==> config.mk <==
export PLATFORM = ihp-sg13g2
export DESIGN_NAME = zx_sound_bus_ctrl
export DESIGN_NICKNAME = d
export VERILOG_FILES = /design/src/rtl/zx_sound_bus_ctrl.sv
export SDC_FILE = /design/constraint.sdc
export NUM_CORES = 1
export LEC_CHECK = 0
export CELL_PAD_IN_SITES_DETAIL_PLACEMENT = 0
export CELL_PAD_IN_SITES_GLOBAL_PLACEMENT = 1
export CORE_MARGIN = 25
export CORE_UTILIZATION = 50
export CTS_CLUSTER_DIAMETER = 80
export DETAILED_ROUTE_END_ITERATION = 8
export DONT_BUFFER_PORTS = 1
export GPL_ROUTABILITY_DRIVEN = 1
export GPL_TIMING_DRIVEN = 0
export PLACE_DENSITY = 0.95
export SLEW_MARGIN = 20
export SYNTH_ARGS = -nofsm -noshare
export SYNTH_HDL_FRONTEND = slang
export SYNTH_SLANG_ARGS = --single-unit
export TNS_END_PERCENT = 50
==> constraint.sdc <==
create_clock -name cpu_clock -period 2.42 [get_ports cpu_clock]
set_clock_uncertainty 0.15 [all_clocks]
set_input_delay 0.484 -clock cpu_clock [delete_from_list [all_inputs] [get_ports cpu_clock]]
set_output_delay 0.484 -clock cpu_clock [all_outputs]
set_load 0.005 [all_outputs]
==> src/rtl/zx_sound_bus_ctrl.sv <==
// ZX-Spectrum sound-bus controller: registered Z80 decode for up to four YM/AY chips,
// a Covox DAC latch, the #FE beeper/tape-out bits and a free-running YM clock divider.
module zx_sound_bus_ctrl #(
   parameter int         NUM_CHIPS  = 2,
   parameter int         YM_DIV     = 2,
   parameter logic [7:0] COVOX_PORT = 8'hFB
) (
   input  logic                 cpu_clock,
   input  logic                 reset,
   input  logic [15:0]          addr,
   input  logic [7:0]           data_in,
   input  logic                 iorq,
   input  logic                 wr,
   input  logic                 rd,
   input  logic                 m1,
   input  logic                 dos,
   output logic                 bc1,
   output logic                 bdir,
   output logic [NUM_CHIPS-1:0] ym_sel,
   output logic                 ym_clock,
   output logic                 beeper,
   output logic                 tapeout,
   output logic [7:0]           covox_data,
   output logic                 covox_strobe,
   output logic                 ioge
);

   localparam int HALF = YM_DIV / 2;
   localparam int CW   = (HALF > 1) ? $clog2(HALF) : 1;

   typedef enum logic [1:0] {
      IDLE   = 2'd0,
      ACCESS = 2'd1,
      HOLD   = 2'd2
   } state_e;

   state_e        state_q, state_d;
   logic [1:0]    mode_q, mode_d;
   logic          acc_rd_q, acc_rd_d;
   logic [1:0]    sel_q, sel_d;
   logic          iorq_q, wr_q, rd_q, m1_q;
   logic          wr_prev_q, rd_prev_q;
   logic          beeper_q, tapeout_q;
   logic [7:0]    covox_data_q;
   logic          covox_strobe_q;
   logic [CW-1:0] div_q, div_d;
   logic          ym_clk_q, ym_clk_d;

   logic          wr_ev_s, rd_ev_s, qual_s;
   logic          ym_lo_s, aport_s, dport_s;
   logic [7:0]    sel_inv_s;
   logic          sel_hit_s;
   logic          aw_s, ar_s, dw_s;
   logic          addr_unused_s;

   assign addr_unused_s = ^addr[13:8];

   // Bus decode from the registered strobes; data_in = 8'hFF - k is the same as ~data_in = k.
   always_comb begin
      wr_ev_s   = ~iorq_q & ~wr_q & wr_prev_q;
      rd_ev_s   = ~iorq_q & ~rd_q & rd_prev_q;
      qual_s    = m1_q & dos;
      ym_lo_s   = (addr[7:0] == 8'hFD);
      aport_s   = ym_lo_s & (addr[15:14] == 2'b11);
      dport_s   = ym_lo_s & (addr[15:14] == 2'b10);
      sel_inv_s = ~data_in;
      sel_hit_s = (sel_inv_s[7:2] == 6'd0) && ({1'b0, sel_inv_s[1:0]} < 3'(NUM_CHIPS));
      aw_s      = wr_ev_s & qual_s & aport_s;
      ar_s      = rd_ev_s & qual_s & aport_s;
      dw_s      = wr_ev_s & qual_s & dport_s;
   end

   // State register plus the access mode and chip select it carries.
   always_ff @(posedge cpu_clock) begin
      if (reset) begin
         state_q  <= IDLE;
         mode_q   <= 2'b00;
         acc_rd_q <= 1'b0;
         sel_q    <= 2'd0;
      end else begin
         state_q  <= state_d;
         mode_q   <= mode_d;
         acc_rd_q <= acc_rd_d;
         sel_q    <= sel_d;
      end
   end

   // Next-state logic; mode_d holds {bc1, bdir} for the access about to start.
   always_comb begin
      state_d  = state_q;
      mode_d   = mode_q;
      acc_rd_d = acc_rd_q;
      sel_d    = sel_q;
      case (state_q)
         IDLE: begin
            if (aw_s) begin
               state_d  = ACCESS;
               acc_rd_d = 1'b0;
               if (sel_hit_s) begin
                  mode_d = 2'b00;
                  sel_d  = sel_inv_s[1:0];
               end else begin
                  mode_d = 2'b11;
               end
            end else if (ar_s) begin
               state_d  = ACCESS;
               mode_d   = 2'b10;
               acc_rd_d = 1'b1;
            end else if (dw_s) begin
               state_d  = ACCESS;
               mode_d   = 2'b01;
               acc_rd_d = 1'b0;
            end else begin
               state_d = IDLE;
            end
         end
         ACCESS: begin
            if (iorq_q | (acc_rd_q ? rd_q : wr_q)) begin
               state_d = HOLD;
            end else begin
               state_d = ACCESS;
            end
         end
         HOLD:    state_d = IDLE;
         default: state_d = IDLE;
      endcase
   end

   // Outputs decoded from registered state only, so they change cleanly on the clock edge.
   always_comb begin
      bc1    = (state_q == ACCESS) & mode_q[1];
      bdir   = (state_q == ACCESS) & mode_q[0];
      ioge   = (state_q != IDLE);
      ym_sel = {NUM_CHIPS{1'b1}};
      for (int i = 0; i < NUM_CHIPS; i++) begin
         ym_sel[i] = (sel_q != 2'(i));
      end
   end

   // Input strobe register and previous-strobe copies for edge detection.
   always_ff @(posedge cpu_clock) begin
      if (reset) begin
         iorq_q    <= 1'b1;
         wr_q      <= 1'b1;
         rd_q      <= 1'b1;
         m1_q      <= 1'b1;
         wr_prev_q <= 1'b1;
         rd_prev_q <= 1'b1;
      end else begin
         iorq_q    <= iorq;
         wr_q      <= wr;
         rd_q      <= rd;
         m1_q      <= m1;
         wr_prev_q <= wr_q;
         rd_prev_q <= rd_q;
      end
   end

   // Beeper/tape-out latch (decoded without dos) and the Covox latch with its strobe.
   always_ff @(posedge cpu_clock) begin
      if (reset) begin
         beeper_q       <= 1'b0;
         tapeout_q      <= 1'b0;
         covox_data_q   <= 8'h00;
         covox_strobe_q <= 1'b0;
      end else begin
         if (wr_ev_s & m1_q & ~addr[0]) begin
            beeper_q  <= data_in[4];
            tapeout_q <= data_in[3];
         end
         if (wr_ev_s & qual_s & (addr[7:0] == COVOX_PORT)) begin
            covox_data_q   <= data_in;
            covox_strobe_q <= 1'b1;
         end else begin
            covox_strobe_q <= 1'b0;
         end
      end
   end

   assign beeper       = beeper_q;
   assign tapeout      = tapeout_q;
   assign covox_data   = covox_data_q;
   assign covox_strobe = covox_strobe_q;

   // Divider next state: count 0..HALF-1 and toggle the YM clock on wrap.
   always_comb begin
      if (div_q == CW'(HALF - 1)) begin
         div_d    = {CW{1'b0}};
         ym_clk_d = ~ym_clk_q;
      end else begin
         div_d    = div_q + CW'(1);
         ym_clk_d = ym_clk_q;
      end
   end

   // Free-running divider register.
   always_ff @(posedge cpu_clock) begin
      if (reset) begin
         div_q    <= {CW{1'b0}};
         ym_clk_q <= 1'b0;
      end else begin
         div_q    <= div_d;
         ym_clk_q <= ym_clk_d;
      end
   end

   assign ym_clock = ym_clk_q;

endmodule
==> impl_metrics.ini, run 1 <==
[yosys]
synthesis.area_um2 = 2250
yosysMostFrequentCell = dfrbpq_1
synth_flop_cell = dfrbpq_1
synth_top_cell_area_share_pct = 56.6
synth-seq-area-share_pct = 56.6
syn_avg_cell_area_um2 = 17.9
synth.distinct_cells = 31
synthTopCellsByArea = dfrbpq_1, o21ai_1, a21oi_1
yosysTopAreaCell = dfrbpq_1
synth_warnings = 1
synth_cells = 126
synth_common_cells = dfrbpq_1, o21ai_1, a21oi_1
synth-seq-cells = 26

[power]
power_density_nw_per_um2 = 289
switching_share_pct = 14.1
power_frac_comb_pct = 3.3
power_mw = 0.729
seq_power_share_pct = 79.2
p_clk_share_pct = 17.5
p_int_mw = 0.627
switchingPower_mw = 0.103
p_leak_nw = 115
max-vdd-ir-drop_mv = 1.58

[setup_path]
required_ns = 2.35
cp.arrival_ns = 1.37
setup.worst_path.class = in2reg
endpoint_kind = flip-flop
startpoint_type = input port
worstPathMaxFanout = 8

[route]
metal4WireLength_um = 25
first_pass_iters = 4
top_layer_used = Metal4
drtAntennaViolNets = 0
remaining_drc_errors = 0
metal3_length_um = 2000
drtIter0Drc = 62
via_count = 940
vias_per_cell = 5.77
wl_per_cell_um = 26.3
drt-total-wl_um = 4290
routedLengthmetal2_um = 2260

[place]
dpl.cell_count = 156
place_ws_ns = 0.777
gp_congestion = 0.538
io_buffers = 0
hpwl_um = 3620

[clock_tree]
clk_latency_ns = 0.20
cts_setup_buffers = 0
h-tree-depth = 2
path_clk_slew_ns = 0.07
holdBufCountCts = 0
cts_tree = built
cts_resized = 0
clock_path_buffers = 2
clock-root-buffer = buf_2
numCtsBuffers = 5
cts.sinks = 26

[floorplan]
initial_core_util_pct = 52.9
pin_count = 48
die_y_um = 117
rows = 17
core_area_um2 = 4260
tap_cells = 0
die_w_um = 117
die-area_um2 = 13700

[timing]
hold_viol = 0
min_period_ns = 1.43
rsz0062_at_grt = no
finalCritPeriodShare_pct = 59.3
clock.fmax_ghz = 0.697
max_slew_margin_pct = 87.5
drv_fanout = 0
maxSlewViolCount = 0
hold_slack_ns = 0.161
finalSetupViolations = 0
tightest_slew_ns = 0.313
fin_tns_setup_ns = 0
worst_slack_ns = 0.986

[global_routing]
grt_pass1_wl_um = 6590
grt_usage_pct = 4.47
grt_max_degree = 9
antenna_found_initial = 0
grt_overflow = 0
grt_pass1_vias = 963

[cells_and_area]
antenna-diode-count = 0
layout.nets = 194
final_cell_count_no_fill = 163
drive_gt1_share_pct = 6.75
area_growth_pct = 12.2

[run_status]
status = finished clean

[run]
max-cap-violations = 0

[hold_path]
hold_class = reg2reg
[area by class of cell]
type,instances,area [µm²]
Buffer,6,52.6
Clock buffer,5,45.4
Clock inverter,2,10.9
Fill cell,234,1730
Inverter,5,27.2
Multi-Input combinational cell,87,884
Sequential cell,26,1270
Tie cell,27,196
Timing Repair Buffer,5,36.3
[critical path, cell delays in order]
cell	delay (ns)
nand4_1	0.20
or4_1	0.23
buf_2	0.09
buf_1	0.15
o21ai_1	0.13
a21oi_1	0.09
[through the flow]
stage | utilization [%] | cell area, µm²
after CTS | 59.3 | 2530
after global routing | 59.3 | 2530
final | 59.3 | 2530
after global placement | 57.2 | 2430
after floorplan | - | 2430
after detailed placement | 58.0 | 2470
[flip-flops by register name (all words and copies together) (netlist names), 2 cells and up]
| register | flops |
|---|---|
| sel_q | 2 |
| covox_data | 8 |
| state_q | 2 |
| mode_q | 2 |
[power groups by stage]
stage | Clock [mW] | Sequential (mW) | Combinational, mW
after floorplan | 0 | 0.588 | 0.0192
after global placement | 0 | 0.589 | 0.0223
after detailed placement | 0 | 0.589 | 0.0237
after CTS | 0.135 | 0.577 | 0.0238
after global routing | 0.150 | 0.576 | 0.0278
final | 0.128 | 0.577 | 0.0243
[placed cells by master (no fill, tap or decap), types with 2 or more instances in the layout]
cell	count
or2_1	8
nand4_1	3
nor3_1	2
nand3b_1	3
buf_1	9
o21ai_1	14
nand2b_1	6
nor2b_1	5
nand2_1	5
mux2_1	3
dfrbpq_1	26
tiehi	26
or4_1	2
buf_2	6
nor2_1	4
and2_1	2
a21oi_1	11
and4_1	2
nand3_1	8
inv_1	7
[kinds of logic after synthesis]
kind of cell / count (synthesis) / synth area share, %
xor+xnor: 1 / 0.645
compound gates: 26 / 10.6
buf+inv: 11 / 3.55
flops: 26 / 56.6
other cells: 2 / 0.645
mux: 3 / 2.42
simple gates: 57 / 25.5
[path summary, 6_finish.rpt]
kind	from	endpoint	slack, ns	cells after the start
worst max-delay path	dos	covox_data[0]	0.99	6
worst min register to register	sel_q[1]	sel_q[1]	0.16	2
worst min-delay path	sel_q[1]	sel_q[1]	0.16	2
worst max register to register	m1_q	covox_data[0]	1.04	6
[metal layers]
metal   vias up  track usage, %
Metal1      504               -
Metal4        0               0
Metal3       12            7.59
Metal5        -               0
Metal2      424            10.6
No activity file was read; power rests on OpenSTA's default activity.
==> run 2, diff against run 1 <==
CORE_UTILIZATION = 42   (was 50)
PLACE_DENSITY = 0.87   (was 0.95)
clock period = 1.3 ns   (was 2.42 ns; I/O delays follow)
==> run 2 against run 1 <==
Compared with the run above:
- setup slack got worse by 0.91 ns
- global-route usage decreased by 0.31 points
- critical endpoint is now sel_q[0]
- sequential power increased by 87%
- combinational power increased by 97%
- utilization decreased by 6.4 points
- sequential share of layout area decreased by 1.6 points
- clock power increased by 140%
- critical path type is now reg2reg
- count of clock-buffer cells in the layout unchanged
- critical path depth unchanged
==> impl_metrics.ini, run 2 (synthesized netlist as in run 1, its figures left out) <==
[run_status]
status = finished clean

[hold_path]
hold_class = in2reg
hold_path_depth = 1

[route]
first_pass_iters = 4
remaining_drc_errors = 0
drtIter0Drc = 33
drt-total-wl_um = 4600
drtAntennaViolNets = 0
via_count = 952
wl_per_cell_um = 27.7
vias_per_cell = 5.73

[power]
power_density_nw_per_um2 = 552
p_int_mw = 1.24
switchingPower_mw = 0.200
power_mw = 1.44
max-vdd-ir-drop_mv = 3.88
seq_power_share_pct = 75.2
p_clk_share_pct = 21.5
switching_share_pct = 13.9
power_frac_comb_pct = 3.3
p_leak_nw = 154

[setup_path]
startpoint_type = flip-flop
crit_family = simple AND/OR/NAND/NOR gates
cp_num_buf_inv = 2
startpoint = m1_q
crit_slowest_cell = dfrbpq_2
cp-endpoint = sel_q[0]
rr_startpoint = m1_q
path_depth = 6
reg2reg_depth = 6
slowest_delay_ns = 0.19
crit_chain = nand4_1, buf_2, or4_1, buf_8, nor3_2, mux2_1
endpoint_kind = flip-flop
setup.worst_path.class = reg2reg
cp.arrival_ns = 1.15
required_ns = 1.23
r2r-end = sel_q[0]
worstPathMaxFanout = 7
reg2reg_slack_ns = 0.07

[timing]
finalSetupViolations = 0
worst_slack_ns = 0.0748
clock.fmax_ghz = 0.816
tightest_slew_ns = 0.339
finalCritPeriodShare_pct = 94.2
drv_fanout = 0
min_period_ns = 1.23
max_slew_margin_pct = 86.5
fin_tns_setup_ns = 0
hold_viol = 0
maxSlewViolCount = 0
hold_slack_ns = 0.0216

[place]
io_buffers = 0
place_ws_ns = -0.113
gp_congestion = 0.539
hpwl_um = 3780

[floorplan]
die_y_um = 123
pin_count = 48
die-area_um2 = 15200
initial_core_util_pct = 45.7
die_w_um = 123
core_area_um2 = 4930
rows = 18
tap_cells = 0

[global_routing]
grt_pass1_wl_um = 6900
grt_usage_pct = 4.16
antenna_found_initial = 0
grt_pass1_vias = 973
grt_overflow = 0
grt_max_degree = 9

[cells_and_area]
drive_gt1_share_pct = 9.04
area_growth_pct = 16.0
layout.cells.most_common = tiehi
utilization_pct = 52.9
antenna-diode-count = 0
layout.nets = 197
layout_common_cells = tiehi, dfrbpq_1, o21ai_1
seqCellArea_um2 = 1280
multiInputGateArea_um2 = 884
fill_cells = 286
largest_reg_flops = 8

[clock_tree]
numCtsBuffers = 5
cts.sinks = 26
clock-root-buffer = buf_4
clk_latency_ns = 0.19
clock_path_buffers = 2
holdBufCountCts = 0
h-tree-depth = 2
cts_tree = built
path_clk_slew_ns = 0.05

[run]
max-cap-violations = 0
run 2: cell types whose count changed in the layout (fill, tap and decap cells not counted), sizes merged:
cell / previous run / this run
buf: 16 / 19
run 2: what timing repair did:
action	in CTS	in global routing
endpoints found under the setup margin	8	9
resized for setup	0	7
pin swaps	1	6
setup buffers	2	1
run 2: worst register-to-register path, stage by stage, from the launching register on:
cell      delay [ns]
dfrbpq_2        0.19
nand4_1         0.10
buf_2           0.11
or4_1           0.18
buf_8           0.09
nor3_2          0.10
mux2_1          0.18
run 2: power groups by stage:
| stage | registers, mW | clock network (mW) | logic [mW] |
|---|---|---|---|
| after global routing | 1.08 | 0.347 | 0.0544 |
| after CTS | 1.08 | 0.321 | 0.0460 |
| after global placement | 1.10 | 0 | 0.0419 |
| after detailed placement | 1.10 | 0 | 0.0446 |
| final | 1.08 | 0.310 | 0.0478 |
| after floorplan | 1.09 | 0 | 0.0356 |
run 2: per-stage QoR:
stage	std cells	instance area [µm²]
floorplan	151	2430
global placement	151	2430
detailed placement	156	2470
CTS	165	2570
global route	166	2610
finish	166	2610
run 2: worst min path at each step:
stage             start  endpoint  slack, ns
3_3_place_gp   sel_q[1]  sel_q[1]       0.13
3_5_place_dp   sel_q[1]  sel_q[1]       0.14
5_1_grt              rd      rd_q      0.004
2_1_floorplan  sel_q[1]  sel_q[1]       0.12
6_report             rd      rd_q       0.02
4_1_cts              wr      wr_q       0.01
run 2: area by class of cell:
class	count	share of cell area [%]
inverter	5	1.04
clock buffer	5	2.78
clock inverter	2	0.417
tie	27	7.51
timing repair buffer	8	3.20
multi-input combinational	87	33.8
sequential	26	48.9
buffer	6	2.36
run 2: layer usage:
layer / vias up / global-route usage (%) / routed length, µm
Metal3: 18 / 7.13 / 2110
Metal1: 511 / - / -
Metal5: - / 0 / 0
Metal2: 423 / 9.80 / 2430
Metal4: 0 / 0 / 62
